[config.mk]
export PLATFORM = asap7
export DESIGN_NAME = r2r_dac_wavegen_flat
export DESIGN_NICKNAME = d
export VERILOG_FILES = /design/src/rtl/r2r_dac_wavegen_if.sv /design/src/rtl/r2r_dac_wavegen.sv /design/src/flat_wrapper.sv
export SDC_FILE = /design/constraint.sdc
export NUM_CORES = 1
export LEC_CHECK = 0
export BUFFER_PORTS_ARGS = -buffer_cell BUFx4_ASAP7_75t_R
export CORE_AREA = 1.5 1.5 8.1 13.1
export CORNER = WC
export DETAILED_ROUTE_END_ITERATION = 16
export DIE_AREA = 0 0 9.6 14.6
export PLACE_DENSITY = 0.64
export SLEW_MARGIN = 20
export SYNTH_ARGS = -nofsm -noshare
export SYNTH_HDL_FRONTEND = slang
export SYNTH_SLANG_ARGS = --single-unit
[constraint.sdc]
# times in ps, capacitances in fF
create_clock -name clk -period 480 [get_ports clk]
set_input_delay 24 -clock clk [delete_from_list [all_inputs] [get_ports clk]]
set_output_delay 24 -clock clk [all_outputs]
set_load 2 [all_outputs]
[src/rtl/r2r_dac_wavegen_if.sv]
// r2r_dac_wavegen_if: control/data bundle between tile digital I/O and the
// R2R DAC controller.
//   ext_data      1: DAC value from data, 0: internal waveform
//   mode          00 ramp up, 01 ramp down, 10 triangle, 11 square
//   data          external DAC value
//   load_divider  rising edge loads div_in into the update-rate divider
//   div_in        divider value to load
//   r2r_out       registered bits to the R2R ladder
//   tick          1-cycle pulse when r2r_out takes a new value
//   sync          1-cycle pulse with tick when the waveform restarts
interface r2r_dac_wavegen_if #(
  parameter int unsigned WIDTH = 4,
  parameter int unsigned DIV_W = 8
);
  logic             ext_data;
  logic [1:0]       mode;
  logic [WIDTH-1:0] data;
  logic             load_divider;
  logic [DIV_W-1:0] div_in;
  logic [WIDTH-1:0] r2r_out;
  logic             tick;
  logic             sync;

  modport master (
    output ext_data, mode, data, load_divider, div_in,
    input  r2r_out, tick, sync
  );

  modport slave (
    input  ext_data, mode, data, load_divider, div_in,
    output r2r_out, tick, sync
  );
endinterface

[src/rtl/r2r_dac_wavegen.sv]
// r2r_dac_wavegen: parametrised controller for an N-bit R2R ladder DAC.
// Outputs either external data or an internal waveform (ramp up/down,
// triangle, square), updated once every div_reg+1 clocks.
//   clk  system clock
//   rst  asynchronous active-high reset
//   bus  r2r_dac_wavegen_if slave modport (controls in, r2r_out/tick/sync out)
module r2r_dac_wavegen #(
  parameter int unsigned WIDTH     = 4,
  parameter int unsigned DIV_W     = 8,
  parameter int unsigned DIV_RESET = 9
) (
  input  logic                 clk,
  input  logic                 rst,
  r2r_dac_wavegen_if.slave     bus
);

  typedef enum logic [1:0] {
    MODE_RAMP_UP = 2'b00,
    MODE_RAMP_DN = 2'b01,
    MODE_TRI     = 2'b10,
    MODE_SQUARE  = 2'b11
  } mode_e;

  typedef enum logic {
    DIR_UP   = 1'b0,
    DIR_DOWN = 1'b1
  } dir_e;

  logic [DIV_W-1:0] div_reg_q, div_reg_d;
  logic [DIV_W-1:0] cnt_q, cnt_d;
  logic [WIDTH-1:0] phase_q, phase_d;
  logic [WIDTH-1:0] tri_val_q, tri_val_d;
  dir_e             dir_q, dir_d;
  mode_e            mode_q, mode_d;
  logic             ld_q_q, ld_q_d;
  logic [WIDTH-1:0] r2r_q, r2r_d;
  logic             tick_q, tick_d;
  logic             sync_q, sync_d;

  logic load_edge, cnt_zero, mode_chg, upd;

  always_comb begin
    div_reg_d = div_reg_q;
    cnt_d     = cnt_q;
    phase_d   = phase_q;
    tri_val_d = tri_val_q;
    dir_d     = dir_q;
    mode_d    = mode_q;
    ld_q_d    = bus.load_divider;
    r2r_d     = r2r_q;
    tick_d    = 1'b0;
    sync_d    = 1'b0;

    load_edge = bus.load_divider & ~ld_q_q;
    cnt_zero  = (cnt_q == '0);
    mode_chg  = (mode_e'(bus.mode) != mode_q);
    // A load edge swallows a coinciding update; a mode change restarts the
    // waveform and holds r2r_out until the following update.
    upd       = cnt_zero & ~load_edge & ~mode_chg;

    if (load_edge) begin
      div_reg_d = bus.div_in;
      cnt_d     = bus.div_in;
    end else if (cnt_zero) begin
      cnt_d = div_reg_q;
    end else begin
      cnt_d = cnt_q - 1'b1;
    end

    if (mode_chg) begin
      mode_d    = mode_e'(bus.mode);
      phase_d   = '0;
      tri_val_d = '0;
      dir_d     = DIR_UP;
    end else if (upd) begin
      tick_d = 1'b1;
      if (bus.ext_data) begin
        r2r_d = bus.data;
      end else begin
        unique case (mode_q)
          MODE_RAMP_UP: r2r_d = phase_q;
          MODE_RAMP_DN: r2r_d = ~phase_q;
          MODE_TRI:     r2r_d = tri_val_q;
          MODE_SQUARE:  r2r_d = {WIDTH{phase_q[WIDTH-1]}};
          default:      r2r_d = phase_q;
        endcase
        sync_d  = (phase_q == '0);
        phase_d = phase_q + 1'b1;
        // Turn around at the endpoints so they are emitted only once.
        if (dir_q == DIR_UP) begin
          if (tri_val_q == '1) begin
            tri_val_d = tri_val_q - 1'b1;
            dir_d     = DIR_DOWN;
          end else begin
            tri_val_d = tri_val_q + 1'b1;
          end
        end else begin
          if (tri_val_q == '0) begin
            tri_val_d = tri_val_q + 1'b1;
            dir_d     = DIR_UP;
          end else begin
            tri_val_d = tri_val_q - 1'b1;
          end
        end
      end
    end
  end

  always_ff @(posedge clk or posedge rst) begin
    if (rst) begin
      div_reg_q <= DIV_W'(DIV_RESET);
      cnt_q     <= DIV_W'(DIV_RESET);
      phase_q   <= '0;
      tri_val_q <= '0;
      dir_q     <= DIR_UP;
      mode_q    <= MODE_RAMP_UP;
      ld_q_q    <= 1'b0;
      r2r_q     <= '0;
      tick_q    <= 1'b0;
      sync_q    <= 1'b0;
    end else begin
      div_reg_q <= div_reg_d;
      cnt_q     <= cnt_d;
      phase_q   <= phase_d;
      tri_val_q <= tri_val_d;
      dir_q     <= dir_d;
      mode_q    <= mode_d;
      ld_q_q    <= ld_q_d;
      r2r_q     <= r2r_d;
      tick_q    <= tick_d;
      sync_q    <= sync_d;
    end
  end

  assign bus.r2r_out = r2r_q;
  assign bus.tick    = tick_q;
  assign bus.sync    = sync_q;

endmodule

[src/flat_wrapper.sv]
// flat-port wrapper written by rule: the top's interface ports become plain ports
module r2r_dac_wavegen_flat 
#(
  parameter int unsigned WIDTH     = 4,
  parameter int unsigned DIV_W     = 8,
  parameter int unsigned DIV_RESET = 9
)
  (clk, rst, bus_ext_data, bus_mode, bus_data, bus_load_divider, bus_div_in, bus_r2r_out, bus_tick, bus_sync);
  r2r_dac_wavegen_if #(.WIDTH(WIDTH), .DIV_W(DIV_W)) bus_i ();
  input  logic clk;
  input  logic rst;
  input wire logic [$bits(bus_i.ext_data)-1:0] bus_ext_data;
  input wire logic [$bits(bus_i.mode)-1:0] bus_mode;
  input wire logic [$bits(bus_i.data)-1:0] bus_data;
  input wire logic [$bits(bus_i.load_divider)-1:0] bus_load_divider;
  input wire logic [$bits(bus_i.div_in)-1:0] bus_div_in;
  output wire logic [$bits(bus_i.r2r_out)-1:0] bus_r2r_out;
  output wire logic [$bits(bus_i.tick)-1:0] bus_tick;
  output wire logic [$bits(bus_i.sync)-1:0] bus_sync;
  assign bus_i.ext_data = bus_ext_data;
  assign bus_i.mode = bus_mode;
  assign bus_i.data = bus_data;
  assign bus_i.load_divider = bus_load_divider;
  assign bus_i.div_in = bus_div_in;
  assign bus_r2r_out = bus_i.r2r_out;
  assign bus_tick = bus_i.tick;
  assign bus_sync = bus_i.sync;
  r2r_dac_wavegen #(.WIDTH(WIDTH), .DIV_W(DIV_W), .DIV_RESET(DIV_RESET)) u_core (.clk(clk), .rst(rst), .bus(bus_i));
endmodule
[asap7_excerpts/config.mk]
# Some lines of asap7/config.mk
# A value set with ?= is a default, which the design's own settings replace.
export DONT_USE_CELLS          = *x1p*_ASAP7* *xp*_ASAP7*
export DONT_USE_CELLS          += SDF* ICG*
export PLACE_DENSITY ?= 0.60
export MIN_ROUTING_LAYER       ?= M2
export MIN_CLK_ROUTING_LAYER   ?= M4
export MAX_ROUTING_LAYER       ?= M7
[asap7_excerpts/tech.lef]
# Some lines of asap7/lef/asap7_tech_1x_201209.lef
LAYER M1
  TYPE ROUTING ;
  DIRECTION VERTICAL ;
  PITCH 0.036 ;
  WIDTH 0.018 ;
END M1
LAYER M2
  TYPE ROUTING ;
  DIRECTION HORIZONTAL ;
  WIDTH 0.018 ;
  PITCH 0.045 0.036 ;
END M2
LAYER M3
  TYPE ROUTING ;
  DIRECTION VERTICAL ;
  PITCH 0.036 ;
  WIDTH 0.018 ;
END M3
LAYER M4
  TYPE ROUTING ;
  DIRECTION HORIZONTAL ;
  PITCH 0.048 ;
  WIDTH 0.024 ;
END M4
LAYER M5
  TYPE ROUTING ;
  DIRECTION VERTICAL ;
  PITCH 0.048 ;
  WIDTH 0.024 ;
END M5
LAYER M6
  TYPE ROUTING ;
  DIRECTION HORIZONTAL ;
  PITCH 0.064 ;
  WIDTH 0.032 ;
END M6
LAYER M7
  TYPE ROUTING ;
  DIRECTION VERTICAL ;
  PITCH 0.064 ;
  WIDTH 0.032 ;
  TYPE ROUTING ;
  DIRECTION VERTICAL ;
END M7
# Some lines of asap7/lef/asap7sc7p5t_28_R_1x_220121a.lef
SITE asap7sc7p5t
  CLASS CORE ;
  SIZE 0.054 BY 0.270 ;
END asap7sc7p5t
[asap7_excerpts/setRC.tcl]
# Some lines of asap7/setRC.tcl
# kohm/um and fF/um, for estimates until the routed wires are extracted.
set_layer_rc -layer M2 -resistance 4.62311E-02 -capacitance 1.84542E-01
set_layer_rc -layer M3 -resistance 3.63251E-02 -capacitance 1.53955E-01
set_layer_rc -layer M4 -resistance 2.03083E-02 -capacitance 1.89434E-01
set_layer_rc -layer M5 -resistance 1.93005E-02 -capacitance 1.71593E-01
set_layer_rc -layer M6 -resistance 1.18619E-02 -capacitance 1.76146E-01
set_layer_rc -layer M7 -resistance 1.25311E-02 -capacitance 1.47030E-01
set_wire_rc -signal -resistance 3.23151E-02 -capacitance 1.73323E-01
set_wire_rc -clock -resistance 5.13971E-02 -capacitance 1.44549E-01
[asap7_excerpts/cells.lib]
/* An excerpt, not the whole library; the values are those that the flow read. Cells: for some kinds
   of gate, the type with the most total area after synthesis of run 1. It also covers part of the
   worst setup path after layout of run 1. Some of that path's arcs have their delay table, with
   only the index points near the path's slews and loads. Where several tables fit an arc's edges,
   the slowest sets its delay; tables that set no delay on this path are left out. Units and nominal
   conditions, the same in each file, are given once. Everything else is left out. */
/* asap7/lib/NLDM/asap7sc7p5t_AO_RVT_SS_nldm_211120.lib.gz */
library (asap7sc7p5t_AO_RVT_SS_nldm_211120) {
  delay_model : table_lookup;
  capacitive_load_unit (1,ff);
  leakage_power_unit : "1pW";
  time_unit : "1ps";
  voltage_unit : "1V";
  nom_temperature : 100;
  nom_voltage : 0.63;
  operating_conditions (PVT_0P63V_100C) {
    process : 1;
    temperature : 100;
    voltage : 0.63;
  }
  cell (AO21x1_ASAP7_75t_R) {
    area : 0.08748;
    leakage_power () {
      value : 1595.57;
    }
    pin (Y) {
      direction : output;
      function : "(A1 * A2) + (B)";
    }
    pin (A1) {
      direction : input;
      capacitance : 0.514506;
      rise_capacitance : 0.514506;
      fall_capacitance : 0.50706;
    }
    pin (A2) {
      direction : input;
      capacitance : 0.528252;
      rise_capacitance : 0.528014;
      fall_capacitance : 0.528252;
    }
    pin (B) {
      direction : input;
      capacitance : 0.529141;
      rise_capacitance : 0.525341;
      fall_capacitance : 0.529141;
    }
  }
}
/* asap7/lib/NLDM/asap7sc7p5t_INVBUF_RVT_SS_nldm_220122.lib.gz */
library (asap7sc7p5t_INVBUF_RVT_SS_nldm_211120) {
  cell (INVx1_ASAP7_75t_R) {
    area : 0.04374;
    leakage_power () {
      value : 707.158;
    }
    pin (Y) {
      direction : output;
      function : "!A";
    }
    pin (A) {
      direction : input;
      capacitance : 0.578766;
      rise_capacitance : 0.578766;
      fall_capacitance : 0.578112;
    }
  }
}
/* asap7/lib/NLDM/asap7sc7p5t_OA_RVT_SS_nldm_211120.lib.gz */
library (asap7sc7p5t_OA_RVT_SS_nldm_211120) {
  lu_table_template (delay_template_7x7_x1) {
    variable_1 : input_net_transition;
    variable_2 : total_output_net_capacitance;
  }
  cell (OA21x2_ASAP7_75t_R) {
    area : 0.10206;
    leakage_power () {
      value : 2495.68;
    }
    pin (Y) {
      direction : output;
      function : "(A1 * B) + (A2 * B)";
      timing () {
        related_pin : "B";
        timing_sense : positive_unate;
        timing_type : combinational;
        when : "(A1 * !A2)";
        cell_rise (delay_template_7x7_x1) {
          index_1 ("20, 40");
          index_2 ("1.44, 2.88, 5.76");
          values ( \
            "35.238, 41.0318, 51.1656", \
            "40.1875, 45.9779, 56.11" \
          );
        }
      }
    }
    pin (A1) {
      direction : input;
      capacitance : 0.513005;
      rise_capacitance : 0.508331;
      fall_capacitance : 0.513005;
    }
    pin (A2) {
      direction : input;
      capacitance : 0.542924;
      rise_capacitance : 0.542924;
      fall_capacitance : 0.542145;
    }
    pin (B) {
      direction : input;
      capacitance : 0.531608;
      rise_capacitance : 0.531608;
      fall_capacitance : 0.525547;
    }
  }
}
/* asap7/lib/NLDM/asap7sc7p5t_SEQ_RVT_SS_nldm_220123.lib */
library (asap7sc7p5t_SEQ_RVT_SS_nldm_220123) {
  lu_table_template (delay_template_7x7) {
    variable_1 : input_net_transition;
    variable_2 : total_output_net_capacitance;
  }
  cell (DFFASRHQNx1_ASAP7_75t_R) {
    area : 0.37908;
    leakage_power () {
      value : 4004.39;
    }
    pin (QN) {
      direction : output;
      function : "IQN";
      timing () {
        related_pin : "CLK";
        timing_sense : non_unate;
        timing_type : rising_edge;
        cell_rise (delay_template_7x7) {
          index_1 ("10, 20, 40");
          index_2 ("1.44, 2.88, 5.76");
          values ( \
            "85.3986, 98.8772, 121.191", \
            "89.1247, 102.605, 124.919", \
            "96.0466, 109.524, 131.846" \
          );
        }
      }
    }
    pin (CLK) {
      direction : input;
      capacitance : 0.433982;
      rise_capacitance : 0.433982;
      fall_capacitance : 0.433396;
    }
    pin (D) {
      direction : input;
      capacitance : 0.527811;
      rise_capacitance : 0.527811;
      fall_capacitance : 0.521693;
    }
    pin (RESETN) {
      direction : input;
      capacitance : 0.704025;
      rise_capacitance : 0.704025;
      fall_capacitance : 0.701066;
    }
    pin (SETN) {
      direction : input;
      capacitance : 1.02641;
      rise_capacitance : 1.02641;
      fall_capacitance : 1.0259;
    }
    ff (IQN,IQNN) {
      clear : "!SETN";
      clocked_on : "CLK";
      next_state : "!D";
      preset : "!RESETN";
    }
  }
}
/* asap7/lib/NLDM/asap7sc7p5t_SIMPLE_RVT_SS_nldm_211120.lib.gz */
library (asap7sc7p5t_SIMPLE_RVT_SS_nldm_211120) {
  lu_table_template (delay_template_7x7_x1) {
    variable_1 : input_net_transition;
    variable_2 : total_output_net_capacitance;
  }
  cell (AND4x1_ASAP7_75t_R) {
    area : 0.10206;
    pin (Y) {
      direction : output;
      function : "(A * B * C * D)";
      timing () {
        related_pin : "C";
        timing_sense : positive_unate;
        timing_type : combinational;
        cell_rise (delay_template_7x7_x1) {
          index_1 ("40, 80");
          index_2 ("5.76, 11.52");
          values ( \
            "86.8373, 124.142", \
            "94.2059, 131.554" \
          );
        }
      }
    }
    pin (A) {
      direction : input;
      capacitance : 0.553061;
      rise_capacitance : 0.552403;
      fall_capacitance : 0.553061;
    }
    pin (B) {
      direction : input;
      capacitance : 0.510941;
      rise_capacitance : 0.510941;
      fall_capacitance : 0.502132;
    }
    pin (C) {
      direction : input;
      capacitance : 0.507309;
      rise_capacitance : 0.507309;
      fall_capacitance : 0.496968;
    }
    pin (D) {
      direction : input;
      capacitance : 0.526481;
      rise_capacitance : 0.526481;
      fall_capacitance : 0.514802;
    }
  }
  cell (NAND2x1_ASAP7_75t_R) {
    area : 0.08748;
    leakage_power () {
      value : 1019.9;
    }
    pin (Y) {
      direction : output;
      function : "(!A) + (!B)";
      timing () {
        related_pin : "B";
        timing_sense : negative_unate;
        timing_type : combinational;
        cell_rise (delay_template_7x7_x1) {
          index_1 ("40, 80, 160, 320");
          index_2 ("0.72, 1.44");
          values ( \
            "23.1055, 29.3877", \
            "30.7731, 39.3122", \
            "41.2719, 53.0757", \
            "56.4957, 71.9807" \
          );
        }
      }
    }
    pin (A) {
      direction : input;
      capacitance : 0.924899;
      rise_capacitance : 0.924899;
      fall_capacitance : 0.89242;
    }
    pin (B) {
      direction : input;
      capacitance : 0.924444;
      rise_capacitance : 0.924352;
      fall_capacitance : 0.924444;
    }
  }
  cell (OR3x1_ASAP7_75t_R) {
    area : 0.08748;
    pin (Y) {
      direction : output;
      function : "(A) + (B) + (C)";
      timing () {
        related_pin : "B";
        timing_sense : positive_unate;
        timing_type : combinational;
        cell_fall (delay_template_7x7_x1) {
          index_1 ("10, 20, 40");
          index_2 ("2.88, 5.76, 11.52, 23.04");
          values ( \
            "58.0555, 73.559, 102.169, 158.074", \
            "60.1678, 75.676, 104.29, 160.214", \
            "64.4964, 80.0209, 108.62, 164.55" \
          );
        }
      }
    }
    pin (A) {
      direction : input;
      capacitance : 0.549179;
      rise_capacitance : 0.549179;
      fall_capacitance : 0.548439;
    }
    pin (B) {
      direction : input;
      capacitance : 0.510903;
      rise_capacitance : 0.504309;
      fall_capacitance : 0.510903;
    }
    pin (C) {
      direction : input;
      capacitance : 0.511424;
      rise_capacitance : 0.50249;
      fall_capacitance : 0.511424;
    }
  }
}
; Yosys cells after proc, flatten, opt, wreduce, memory -nomap -nowiden
; Index checks and enable logic that the tools add are counted.
[word_totals]
out_inout_bits = 6
wordCells = 58
inputBits = 18
regBits = 34
[classes]
n_reduce_logical = 7
n_mux = 24
addsub = 4
eq_ne = 6
bitwise_logic = 7
[ops]
columns = operator, count
row1 = 4-bit 2-to-1 mux, 10
row2 = 8-bit 2-to-1 mux, 2
row3 = 4-bit one-hot mux with 4 select lines, 1
row4 = 1-bit 2-to-1 mux, 11
row5 = 4-bit by 1-bit adder with 4-bit output (second input constant), 2
row6 = 4-bit zero test, 2
row7 = 8-bit zero test, 1
row8 = 8-bit by 1-bit subtractor with 8-bit output (second input constant), 1
row9 = 2-bit == test (second input constant), 2
row10 = 4-bit == test (second input constant), 1
row11 = 4-bit inverter, 1
row12 = 2-bit AND reduction, 2
row13 = 4-bit by 1-bit subtractor with 4-bit output (second input constant), 1
row14 = 1-bit AND, 3
row15 = 1-bit inverter, 3
row16 = 2-bit by 1-bit == test with 1-bit output (second input constant), 1
row17 = 2-bit zero test, 1
row18 = 2-bit by 1-bit inequality test with 1-bit output (second input constant), 1
row19 = 2-bit inequality test, 1
row20 = 2-bit nonzero test, 1

; Longest topological paths before layout
; Gate-level depths: netlist of run 1.
[logic_depth]
word_depth = 7
ltp_mapped = 7
depth_no_buf = 5

; Least setup slack after synthesis of run 1
; No wires, ideal clock.
[synth_timing]
kind = register -> register
startpoint = register u_core.cnt_q[0]
endpoint = register u_core.cnt_q[6]
path_stages_with_launch = 7
setup_slack_ps = 98.6
setup_ps = 11.2
arrival_time_ps = 370.2
required_ps = 468.8
synth_period_minus_slack_ps = 381.4
n_path_buf = 2
cell_sequence = DFFASRHQNx1 -> AND4x1 -> BUFx6f -> AND3x2 -> XNOR2x2 -> AO32x1 -> BUFx2
[synth_between]
elab_chain_cells = 3
word_cells_on_any_way = 4
classes_between = add/sub (1) / mux (2) / reduce/logical (1)
[synth_rtl]
columns = item, line
row1 = "start, declared", r2r_dac_wavegen.sv:30  ; logic [DIV_W-1:0] cnt_q, cnt_d;
row2 = "start signal, assigned", r2r_dac_wavegen.sv:112  ; cnt_q <= DIV_W'(DIV_RESET);
row3 = "start signal, assigned", r2r_dac_wavegen.sv:123  ; cnt_q <= cnt_d;
row4 = 8-bit by 1-bit subtractor with 8-bit output / 8-bit zero test (equally long branches), "r2r_dac_wavegen.sv:67, r2r_dac_wavegen.sv:55"
row5 = 8-bit 2-to-1 mux (*), r2r_dac_wavegen.sv:64  ; end else if (cnt_zero) begin
row6 = 8-bit 2-to-1 mux (*), r2r_dac_wavegen.sv:61  ; if (load_edge) begin
row7 = via u_core.cnt_d[6], r2r_dac_wavegen.sv:30
; The timed path passes the listed nets; every way through them passes the cells marked *.
; A chain may end at the register's enable or synchronous reset.

; Final worst setup path of run 1
[layout_timing]
startpoint = register u_core.cnt_q[6]
endpoint = register u_core.r2r_q[0], in the netlist u_core.bus.r2r_out[0]
[layout_between]
elab_chain_cells = 4
[layout_rtl]
columns = item, line
row1 = 8-bit zero test, r2r_dac_wavegen.sv:55  ; cnt_zero = (cnt_q == '0);
row2 = 1-bit AND (2 in series), r2r_dac_wavegen.sv:59  ; upd = cnt_zero & ~load_edge & ~mode_chg;
row3 = 2-bit AND reduction (no source line), n/a
row4 = "end signal, assigned", r2r_dac_wavegen.sv:129  ; r2r_q <= r2r_d;
row5 = "end, declared", r2r_dac_wavegen.sv:36  ; logic [WIDTH-1:0] r2r_q, r2r_d;
; Every way passes these cells.

; Cells and area after synthesis of run 1, for the excerpt's cell types
[synth_cells_by_type]
columns = cell, count, area_um2
row1 = DFFASRHQNx1, 34, 12.889
row2 = NAND2x1, 20, 1.750
row3 = OA21x2, 16, 1.633
row4 = AO21x1, 18, 1.575
row5 = INVx1, 20, 0.875
row6 = OR3x1, 8, 0.700
row7 = AND4x1, 4, 0.408
row8 = types not in the excerpt (26), 81, 9.025
row9 = all cells, 201, 28.854

; Worst setup path after layout of run 1, arc by arc
; Loads are pin plus wire capacitance. Wire resistance can move a delay away from a plain table lookup.
[layout_path_start]
kind = register -> register
launch_clk_at_ps = 77.8
[layout_path_arcs]
columns = cell, arc, edges, wire_delay_in_ps, input_transition_ps, fanout, load_fF, arc_delay_ps
row1 = DFFASRHQNx1, CLK->QN, rise->rise, 0.0, 29.0, 3, 2.66, 103.5
row2 = AND4x1, C->Y, rise->rise, 0.1, 59.6, 6, 8.15, 105.7
row3 = NAND2x2, B->Y, rise->fall, 0.4, 129.9, 3, 1.97, 29.6
row4 = OR3x1, B->Y, fall->fall, 0.2, 36.9, 8, 6.86, 84.0
row5 = NAND2x1, B->Y, fall->rise, 1.4, 82.6, 1, 0.62, 29.9
row6 = OA21x2, B->Y, rise->rise, 0.0, 33.0, 1, 0.60, 35.1
[layout_capture]
arrival_time_ps = 467.8
required_ps = 529.6
setup_slack_ps = 61.8

==> out/metrics.yaml, run 1 <==
status: "finished, final reports clean"
overflow: 0
leakagePower_uw: 0.369
syn_inst: 201
wl_um: 535
syn2layout_area_growth_pct: 28.0
drive_gt1_share_pct: 36.5
rsz0062_at_grt: "false"
dr_total_vias: 1994
critPathRequiredTime_ps: 530
max_freq_mhz: 2390
yosysWarnings: 1
dr.pass1.iters: 4
critPathCaptureType: "flip-flop"
clockBufferDepth: 2
irDropWorstVdd_mv: 1.58
grtUsageTotal_pct: 4.99
antenna_left: 0
grt_first_pass_wirelength_um: 880
slew_viol_final: 0
die_area_um2: 140
setup_tns_ps: 0
first_iter_violations: 34
cap_violations: 0
first_global_vias: 1888
hold_violations: 0
yosysSeqAreaShare_pct: 44.7
route.m3.wl_um: 283
root_buffer: "BUFx4"
die_h_um: 14.6
io_buffers: 23
pin_count: 24
cts_made_buffers: 5
arrival_ps: 468
wl_per_cell_um: 1.48
p_per_area_nw_per_um2: 4530
yosysUniqueCellTypes: 33
nNetsFinal: 296
viasPerCell: 5.52
m2Wirelength_um: 202
power_uw: 167
cts_tree: "done"
utilization_pct: 49.5
cts.clk_slew.worst_paths_ps: 30
h-tree-depth: 2
worstMarginPinSlew_ps: 130
worstPathMaxFanout: 8
clkSinkCount: 34
period_needed_ps: 418
diodes: 0
rows: 42
timing.final.crit_share_pct: 87.1
fp.coreArea_um2: 74.7
initial_core_util_pct: 38.6
setup_violations: 0
maxSlewHeadroom_pct: 59.4
clk_latency_ps: 79
wl_m4_um: 20
syn_avg_cell_area_um2: 0.144
fin_area_um2: 36.9
fp.dieW_um: 9.60
gp_congestion: 0.487
synth_seq_cells: 34
grt_max_degree: 35
path_class: "reg2reg"
synth_area_um2: 28.9
hold_path_class: "in2reg"
dp_hpwl_um: 396
skew_ps: 4.84
route.detailed.drc: 0
critPathLaunchType: "flip-flop"
dpl_cell_area_um2: 34.7
where the power goes:
part           leakage, uW  switching (uW)  internal (uW)
clock network       0.0116            20.0           20.2
registers           0.0791            7.90           65.0
logic                0.278            23.1           30.9
final timing paths:
check	startpoint	end	slack, ps	cells after the start
worst min-delay path	bus_mode[1]	u_core.mode_q[1]$_DFFE_PP0P_	10	3
worst max-delay path	u_core.cnt_q[6]$_DFF_PP0_	u_core.bus.r2r_out[0]$_DFFE_PP0P_	62	5
worst max register to register	u_core.cnt_q[6]$_DFF_PP0_	u_core.bus.r2r_out[0]$_DFFE_PP0P_	62	5
min in group asynchronous	rst	u_core.tri_val_q[0]$_DFFE_PP0P_	19	4
max in group asynchronous	rst	u_core.div_reg_q[3]$_DFFE_PP1P_	328	6
worst min register to register	u_core.div_reg_q[7]$_DFFE_PP0P_	u_core.div_reg_q[7]$_DFFE_PP0P_	98	2
metrics by stage:
| step | hold WS, ps | std cells | setup slack, ps |
|---|---|---|---|
| floorplan | 5.14 | 234 | 98.6 |
| global placement | 44.7 | 337 | 69.1 |
| detailed placement | 44.9 | 337 | 61.8 |
| CTS | 7.81 | 357 | 58.1 |
| global route | 6.06 | 361 | 43.5 |
| finish | 10.1 | 361 | 61.8 |
repair_timing:
item                      4_1_cts  5_1_grt
hold endpoints to repair       16        6
hold buffers                   14        2
setup buffers                   0        0
gates resized for setup         0        0
layer usage:
metal  GRT usage [%]  part of all wire [%]  vias up
M1                 -                     -      800
M2              10.2                    38     1095
M3              10.5                    53       78
M4             0.805                   3.7       21
M5              2.71                   5.4        0
M6                 0                     0        0
M7                 0                     0        -
cell usage in the layout (no fill, tap or decap), types with 2 or more instances in the layout:
| cell | netlist | layout |
|---|---|---|
| DFFASRHQNx1 | 34 | 34 |
| TIEHIx1 | 1 | 34 |
| BUFx4 | 0 | 28 |
| BUFx2 | 10 | 25 |
| NAND2x1 | 20 | 20 |
| INVx1 | 20 | 19 |
| AO21x1 | 18 | 18 |
| OA21x2 | 16 | 16 |
| AOI21x1 | 9 | 9 |
| AND3x1 | 8 | 8 |
| OR3x1 | 8 | 8 |
| AND2x2 | 7 | 7 |
| OA211x2 | 6 | 6 |
| NOR2x1 | 5 | 5 |
| AND4x1 | 4 | 4 |
| AO221x1 | 4 | 4 |
| XOR2x2 | 3 | 3 |
| OR2x2 | 3 | 3 |
| OAI22x1 | 3 | 3 |
| OR4x1 | 3 | 3 |
| AND2x4 | 2 | 2 |
| XNOR2x1 | 2 | 2 |
| XNOR2x2 | 2 | 2 |
| AO32x1 | 2 | 2 |
| BUFx10 | 0 | 2 |
worst max-delay path, cell delays in order, from the launching register on:
cell and delay [ps]:
DFFASRHQNx1 103, AND4x1 106, NAND2x2 30, OR3x1 84, NAND2x1 30, OA21x2 35
cell usage after synthesis, drive strengths merged:
cell type | count | area (um^2)
AND2 | 9 | 0.904
AND3 | 9 | 0.802
AND4 | 4 | 0.408
AND5 | 1 | 0.117
AO21 | 19 | 1.68
AO221 | 4 | 0.583
AO32 | 2 | 0.233
AOI21 | 9 | 1.05
BUF | 14 | 1.22
DFFASRHQN | 34 | 12.9
INV | 20 | 0.875
NAND2 | 21 | 1.90
NAND3 | 1 | 0.292
NOR2 | 5 | 0.437
OA21 | 16 | 1.63
OA211 | 6 | 0.700
OAI21 | 1 | 0.117
OAI22 | 3 | 0.437
OR2 | 3 | 0.262
OR3 | 8 | 0.700
OR4 | 3 | 0.306
OR5 | 1 | 0.117
TIEHI | 1 | 0.0437
XNOR2 | 4 | 0.671
XOR2 | 3 | 0.481
sequential cells by signal, summed over array words and instances (netlist names):
signal / flops
u_core.bus.sync: 1
u_core.bus.r2r_out: 4
u_core.tri_val_q: 4
u_core.cnt_q: 8
u_core.div_reg_q: 8
u_core.phase_q: 4
u_core.ld_q_q: 1
u_core.dir_q: 1
u_core.bus.tick: 1
u_core.mode_q: 2
layout make-up:
class / count / area (um^2)
Fill cell: 404 / 37.8
Multi-Input combinational cell: 132 / 13.8
Sequential cell: 34 / 12.9
Timing Repair Buffer: 51 / 4.72
Tap cell: 84 / 2.45
Tie cell: 34 / 1.49
Inverter: 20 / 0.889
Clock buffer: 6 / 0.685
cells by family after synthesis:
group	share of synthesized area, %
buffers and inverters	7.28
other	0.152
and+or+nand+nor	21.6
xor gates and xnor gates	3.99
DFF	44.7
AOI/OAI and AO/OA	22.3
Note: power is estimated with default switching activity, not from simulation.
==> run 2: changes to the inputs <==
ABC_AREA = 1   (was unset)
CORE_AREA = 1.5 1.5 8.3 13.5   (was 1.5 1.5 8.1 13.1)
DIE_AREA = 0 0 9.8 15   (was 0 0 9.6 14.6)
PLACE_DENSITY = 0.65   (was 0.64)
==> run 2 against run 1 <==
Compared with the run above:
- clock power hardly changed
- die area is 4.9% higher
- wire length up 9.2%
- fmax shrank 4.4%
- register-to-register slack worse by 19 ps
- flip-flop and latch count is the same
- combinational power is 47% higher
- non-clock buffer count fell by 14
- largest cell class unchanged
- power up 21%
- sequential power up 13%
- via count grew 5.3%
- highest routed layer unchanged
- worst hold slack got worse by 6.2 ps
==> out/metrics.yaml, run 2 <==
synth_ff_type: "DFFASRHQNx1"  # unchanged
yosysUniqueCellTypes: 26  # was 33
p_per_area_nw_per_um2: 5220  # was 4530 nW/um^2
path_class: "reg2reg"  # unchanged
clk_latency_ps: 78  # was 79 ps
largestRegisters: "u_core.cnt_q (8), u_core.div_reg_q (8)"  # unchanged
drive_gt1_share_pct: 25.7  # was 36.5%
wl_um: 584  # was 535 um
max_stage_delay_ps: 116  # was 106 ps
fin_area_um2: 38.8  # was 36.9 um^2
dpl_cell_area_um2: 37.4  # was 34.7 um^2
first_iter_violations: 26  # was 34
maxSlewHeadroom_pct: 36.9  # was 59.4%
synth_common_cells: "39 x NAND2x1, 34 x DFFASRHQNx1, 34 x INVx1"  # was 34 x DFFASRHQNx1, 20 x INVx1, 20 x NAND2x1
grt_max_degree: 30  # was 35
initial_core_util_pct: 38.8  # was 38.6%
irDropWorstVdd_mv: 1.29  # was 1.58 mV
syn2layout_area_growth_pct: 24.8  # was 28.0%
ff2ff_path_depth: 7  # was 5
fp.dieW_um: 9.80  # was 9.60 um
critPathRequiredTime_ps: 528  # was 530 ps
dr.pass1.iters: 2  # was 4
hold_slack_ps: 3.88  # was 10.1 ps
rsz0062_at_grt: "false"  # unchanged
synth_top_area_share_pct: 41.4  # was 44.7%
synth_seq_cells: 34  # unchanged
yosysSeqAreaShare_pct: 41.4  # was 44.7%
fp.coreArea_um2: 80.2  # was 74.7 um^2
slew_viol_final: 0  # unchanged
antenna_left: 0  # unchanged
mostFrequentLayoutCells: "39 x NAND2x1, 34 x DFFASRHQNx1, 34 x TIEHIx1"  # was 34 x DFFASRHQNx1, 34 x TIEHIx1, 28 x BUFx4
hold_violations: 0  # unchanged
nNetsFinal: 323  # was 296
status: "finished, final reports clean"  # unchanged
leakagePower_uw: 0.352  # was 0.369 uW
crit_path_top_delay_cell: "DFFASRHQNx1"  # was AND4x1
die_area_um2: 147  # was 140 um^2
rr_endpoint: "u_core.tri_val_q[2]$_DFFE_PP0P_"  # was u_core.bus.r2r_out[0]$_DFFE_PP0P_
root_buffer: "BUFx4"  # unchanged
worstPathMaxFanout: 8  # unchanged
final_common_cell: "NAND2x1"
viasPerCell: 5.36  # was 5.52
hold_path_class: "in2async"  # was in2reg
cap_violations: 0  # unchanged
setup_tns_ps: 0  # unchanged
ctsResizeCount: 0  # unchanged
rows: 44  # was 42
cts_tree: "done"  # unchanged
cts.clk_slew.worst_paths_ps: 30  # about the same
rr_startpoint: "u_core.cnt_q[0]$_DFF_PP1_"  # was u_core.cnt_q[6]$_DFF_PP0_
grt_first_pass_wirelength_um: 969  # was 880 um
arrival_ps: 485  # was 468 ps
cts_made_buffers: 5  # unchanged
dp_hpwl_um: 475  # was 396 um
clkSinkCount: 34  # unchanged
dr_total_vias: 2100  # was 1994
crit_path_start: "u_core.cnt_q[0]$_DFF_PP1_"  # was u_core.cnt_q[6]$_DFF_PP0_
synthTopCellsByArea: "DFFASRHQNx1 41%, NAND2x1 11%, AO21x1 5.3%"  # was DFFASRHQNx1 45%, NAND2x1 6.1%, OA21x2 5.7%
overflow: 0  # unchanged
dp.cells: 376  # was 337
io_buffers: 23  # unchanged
route.detailed.drc: 0  # unchanged
syn_inst: 233  # was 201
critPathCaptureType: "flip-flop"  # unchanged
syn_avg_cell_area_um2: 0.133  # was 0.144 um^2
diodes: 0  # unchanged
timing.final.crit_share_pct: 91.2  # was 87.1%
skew_ps: 4.89  # was 4.84 ps
utilization_pct: 48.4  # was 49.5%
cp_cell_sequence: "NAND2x2 -> NOR2x2 -> NAND2x2 -> NOR2x2 -> AOI21x1 -> NAND2x1 -> NAND2x1"  # was AND4x1 -> NAND2x2 -> OR3x1 -> NAND2x1 -> OA21x2
worstMarginPinSlew_ps: 202  # was 130 ps
pin_count: 24  # unchanged
grtUsageTotal_pct: 5.12  # was 4.99%
max_freq_mhz: 2290  # was 2390 MHz
ff2ff_setup_slack_ps: 42  # was 62 ps
first_global_vias: 2097  # was 1888
wl_per_cell_um: 1.49  # was 1.48 um
yosysMostFrequentCell: "NAND2x1"  # was DFFASRHQNx1
setup_violations: 0  # unchanged
yosysWarnings: 1  # unchanged
critPathLaunchType: "flip-flop"  # unchanged
ys_async_sr_fraction_pct: 100  # unchanged
synth_area_um2: 31.1  # was 28.9 um^2
die_h_um: 15  # was 14.6 um
yosysTopAreaCell: "DFFASRHQNx1"  # unchanged
period_needed_ps: 438  # was 418 ps
h-tree-depth: 2  # unchanged
clockBufferDepth: 2  # unchanged
gp_congestion: 0.534  # was 0.487
instances_no_fill: 392  # was 361
-- run 2: worst max-delay path by stage --
stage,to,slack [ps]
4_1_cts,u_core.phase_q[3]$_DFFE_PP0P_,42
6_report,u_core.tri_val_q[2]$_DFFE_PP0P_,42
2_1_floorplan,u_core.phase_q[3]$_DFFE_PP0P_,72
5_1_grt,u_core.tri_val_q[2]$_DFFE_PP0P_,23
3_3_place_gp,u_core.tri_val_q[2]$_DFFE_PP0P_,49
3_5_place_dp,u_core.tri_val_q[2]$_DFFE_PP0P_,45
-- run 2: report_power, final --
group / internal, uW / total [uW] / leakage [uW] / switching, uW
Combinational: 38.5 / 80.0 / 0.265 / 41.2
Clock: 20.2 / 40.4 / 0.0116 / 20.2
Sequential: 70.6 / 82.2 / 0.0757 / 11.6
-- run 2: kinds of logic (layout without fill, tap and decap cells) --
group / after synthesis / in the layout / share of synthesized area [%]
other: 1 / 34 / 0.141
xor gates and xnor gates: 7 / 7 / 3.70
and+or+nand+nor: 95 / 95 / 29.5
DFF: 34 / 34 / 41.4
AOI/OAI and AO/OA: 54 / 54 / 18.5
buffers and inverters: 42 / 80 / 6.70
-- run 2: layout make-up --
class	instances	area [um^2]
clock buffers	6	0.685
fillers	472	41.4
inverters	37	1.74
multi-input cells	156	16.1
flip-flops and latches	34	12.9
well taps	88	2.57
tie cells	34	1.49
repair buffers	37	3.37
-- run 2: through the flow --
step	total power, uW	setup WS [ps]
4_1_cts	204	42.5
6_report	203	42.5
5_1_grt	211	22.6
2_1_floorplan	146	72.0
3_3_place_gp	163	48.7
3_5_place_dp	163	44.7
-- run 2: what timing repair did --
action,CTS,global route
endpoints found under the hold margin,10,0
setup buffers,0,0
hold buffers,10,0
-- run 2: per-layer routing --
layer | share of wire (%) | global-route usage [%] | wire length [um] | vias to the layer above
M6 | 0 | 0 | 0 | 0
M2 | 31 | 8.81 | 183 | 1167
M7 | 0 | 0 | 0 | -
M3 | 60 | 12.5 | 350 | 72
M4 | 4.5 | 1.11 | 26 | 20
M1 | - | - | - | 841
M5 | 4.1 | 2.05 | 24 | 0
-- run 2: worst max-delay path: cells and delay by family, from the launching register on --
kind	cells	cell delay, ps
flip-flops	1	116
AND/OR/NAND/NOR	6	217
AO/OA/AOI/OAI	1	72
==> run 3: changes to the inputs <==
CAP_MARGIN = 30   (was unset)
CORE_AREA = 1.5 1.5 7.6 12.2   (was 1.5 1.5 8.3 13.5)
DIE_AREA = 0 0 9.1 13.7   (was 0 0 9.8 15)
PLACE_DENSITY = 0.76   (was 0.65)
==> run 3 against run 2 <==
Compared with the run above:
- global-route usage grew 0.66 points
- core utilization grew 13 points
- register-to-register slack worse by 5 ps
- critical endpoint is now u_core.phase_q[3]$_DFFE_PP0P_
==> out/metrics.yaml, run 3 (synthesis results as in run 2) <==
status: "finished, final reports clean"  # unchanged
gp_congestion: 0.535  # was 0.534
max_freq_mhz: 2260  # was 2290 MHz
cts.clk_slew.worst_paths_ps: 48  # was 30 ps
cts_setup_buffers: 0  # unchanged
holdPathStages: 4
utilization_pct: 61.6  # was 48.4%
wl_um: 562  # was 584 um
fin_area_um2: 39.2  # was 38.8 um^2
m2Wirelength_um: 171  # was 183 um
fp.coreArea_um2: 63.7  # was 80.2 um^2
nNetsFinal: 327  # was 323
hold_violations: 0  # unchanged
die_area_um2: 125  # was 147 um^2
cts_tree: "done"  # unchanged
hold_path_class: "in2reg"  # was in2async
p_per_area_nw_per_um2: 5270  # was 5220 nW/um^2
first_global_vias: 2058  # was 2097
fp.dieW_um: 9.10  # was 9.80 um
h-tree-depth: 2  # unchanged
root_buffer: "BUFx2"  # was BUFx4
antenna_left: 0  # unchanged
dr_total_vias: 2108  # was 2100
route.m3.wl_um: 336  # was 350 um
timing.final.crit_share_pct: 92.2  # was 91.2%
largestRegisters: "u_core.cnt_q (8), u_core.div_reg_q (8)"  # unchanged
dr.pass1.iters: 2  # unchanged
syn2layout_area_growth_pct: 26.1  # was 24.8%
die_h_um: 13.7  # was 15 um
grt_first_pass_wirelength_um: 929  # was 969 um
setup_tns_ps: 0  # unchanged
dp_hpwl_um: 452  # was 475 um
grt_max_degree: 35  # was 30
arrival_ps: 490  # was 485 ps
final_common_cell: "NAND2x1"  # unchanged
critPathRequiredTime_ps: 528  # about the same
maxSlewHeadroom_pct: 55.4  # was 36.9%
grtUsageTotal_pct: 5.78  # was 5.12%
dp.cells: 366  # was 376
ctsResizeCount: 0  # unchanged
instances_no_fill: 388  # was 392
skew_ps: 7.58  # was 4.89 ps
clockBufferDepth: 2  # unchanged
wl_per_cell_um: 1.45  # was 1.49 um
drive_gt1_share_pct: 27.1  # was 25.7%
cap_violations: 0  # unchanged
route.detailed.drc: 0  # unchanged
diodes: 0  # unchanged
irDropWorstVdd_mv: 1.26  # was 1.29 mV
viasPerCell: 5.43  # was 5.36
dpl_cell_area_um2: 37.1  # was 37.4 um^2
first_iter_violations: 16  # was 26
worstPathMaxFanout: 8  # unchanged
power_uw: 206  # was 203 uW
clkSinkCount: 34  # unchanged
critPathCaptureType: "flip-flop"  # unchanged
setup_violations: 0  # unchanged
hold_buffers: 10  # unchanged
leakagePower_uw: 0.364  # was 0.352 uW
overflow: 0  # unchanged
mostFrequentLayoutCells: "39 x NAND2x1, 34 x DFFASRHQNx1, 34 x TIEHIx1"  # unchanged
ff2ff_path_depth: 7  # unchanged
cts_made_buffers: 5  # unchanged
initial_core_util_pct: 48.8  # was 38.8%
critPathLaunchType: "flip-flop"  # unchanged
clk_latency_ps: 77  # was 78 ps
worstMarginPinSlew_ps: 143  # was 202 ps
period_needed_ps: 443  # was 438 ps
wl_m4_um: 33  # was 26 um
slew_viol_final: 0  # unchanged
io_buffers: 23  # unchanged
pin_count: 24  # unchanged
rows: 39  # was 44
rsz0062_at_grt: "false"  # unchanged
path_class: "reg2reg"  # unchanged
==> run 3: critical path, cell delays in order (launching register included) <==
cell         delay [ps]
DFFASRHQNx1         121
NAND2x2              41
NOR2x2               44
NAND2x2              44
NOR2x2               33
AOI21x1              74
NAND2x1              29
NAND2x1              25
==> run 3: worst paths after layout <==
path / to / slack (ps) / from
max: u_core.phase_q[3]$_DFFE_PP0P_ / 37 / u_core.cnt_q[0]$_DFF_PP1_
max in group asynchronous: u_core.div_reg_q[6]$_DFFE_PP0P_ / 352 / rst
min in group asynchronous: u_core.tri_val_q[2]$_DFFE_PP0P_ / 11 / rst
min: u_core.cnt_q[5]$_DFF_PP0_ / 6 / bus_div_in[5]
min reg2reg: u_core.div_reg_q[6]$_DFFE_PP0P_ / 80 / u_core.div_reg_q[6]$_DFFE_PP0P_
max reg2reg: u_core.phase_q[3]$_DFFE_PP0P_ / 37 / u_core.cnt_q[0]$_DFF_PP1_
==> run 3: cell type report <==
class                      count  area (um^2)
tap                           78         2.27
fill                         339         24.5
inverter                      37         1.74
clock buffer                   8        0.816
tie                           34         1.49
sequential                    34         12.9
timing repair buffer          41         3.92
multi-input combinational    156         16.1
==> run 3: power breakdown <==
group / internal [uW] / leakage, uW / switching (uW)
combinational: 39.4 / 0.275 / 41.2
sequential: 70.3 / 0.0757 / 11.6
clock: 22.2 / 0.0132 / 21.5
total: 132 / 0.364 / 74.3
==> run 3: per-stage QoR <==
step | worst slack, ps | hold WS [ps]
floorplan | 72.0 | 5.14
global placement | 51.1 | 45.7
detailed placement | 41.7 | 46.1
CTS | 36.1 | 1.82
global route | 16.2 | 0.613
finish | 37.2 | 5.56
==> run 3: metal layers <==
metal / up-vias / share of wire, % / global-route usage, %
M1: 851 / - / -
M2: 1155 / 30 / 10.4
M3: 80 / 60 / 13.9
M4: 22 / 5.9 / 1.33
M5: 0 / 3.7 / 1.84
M6: 0 / 0 / 0
M7: - / 0 / 0
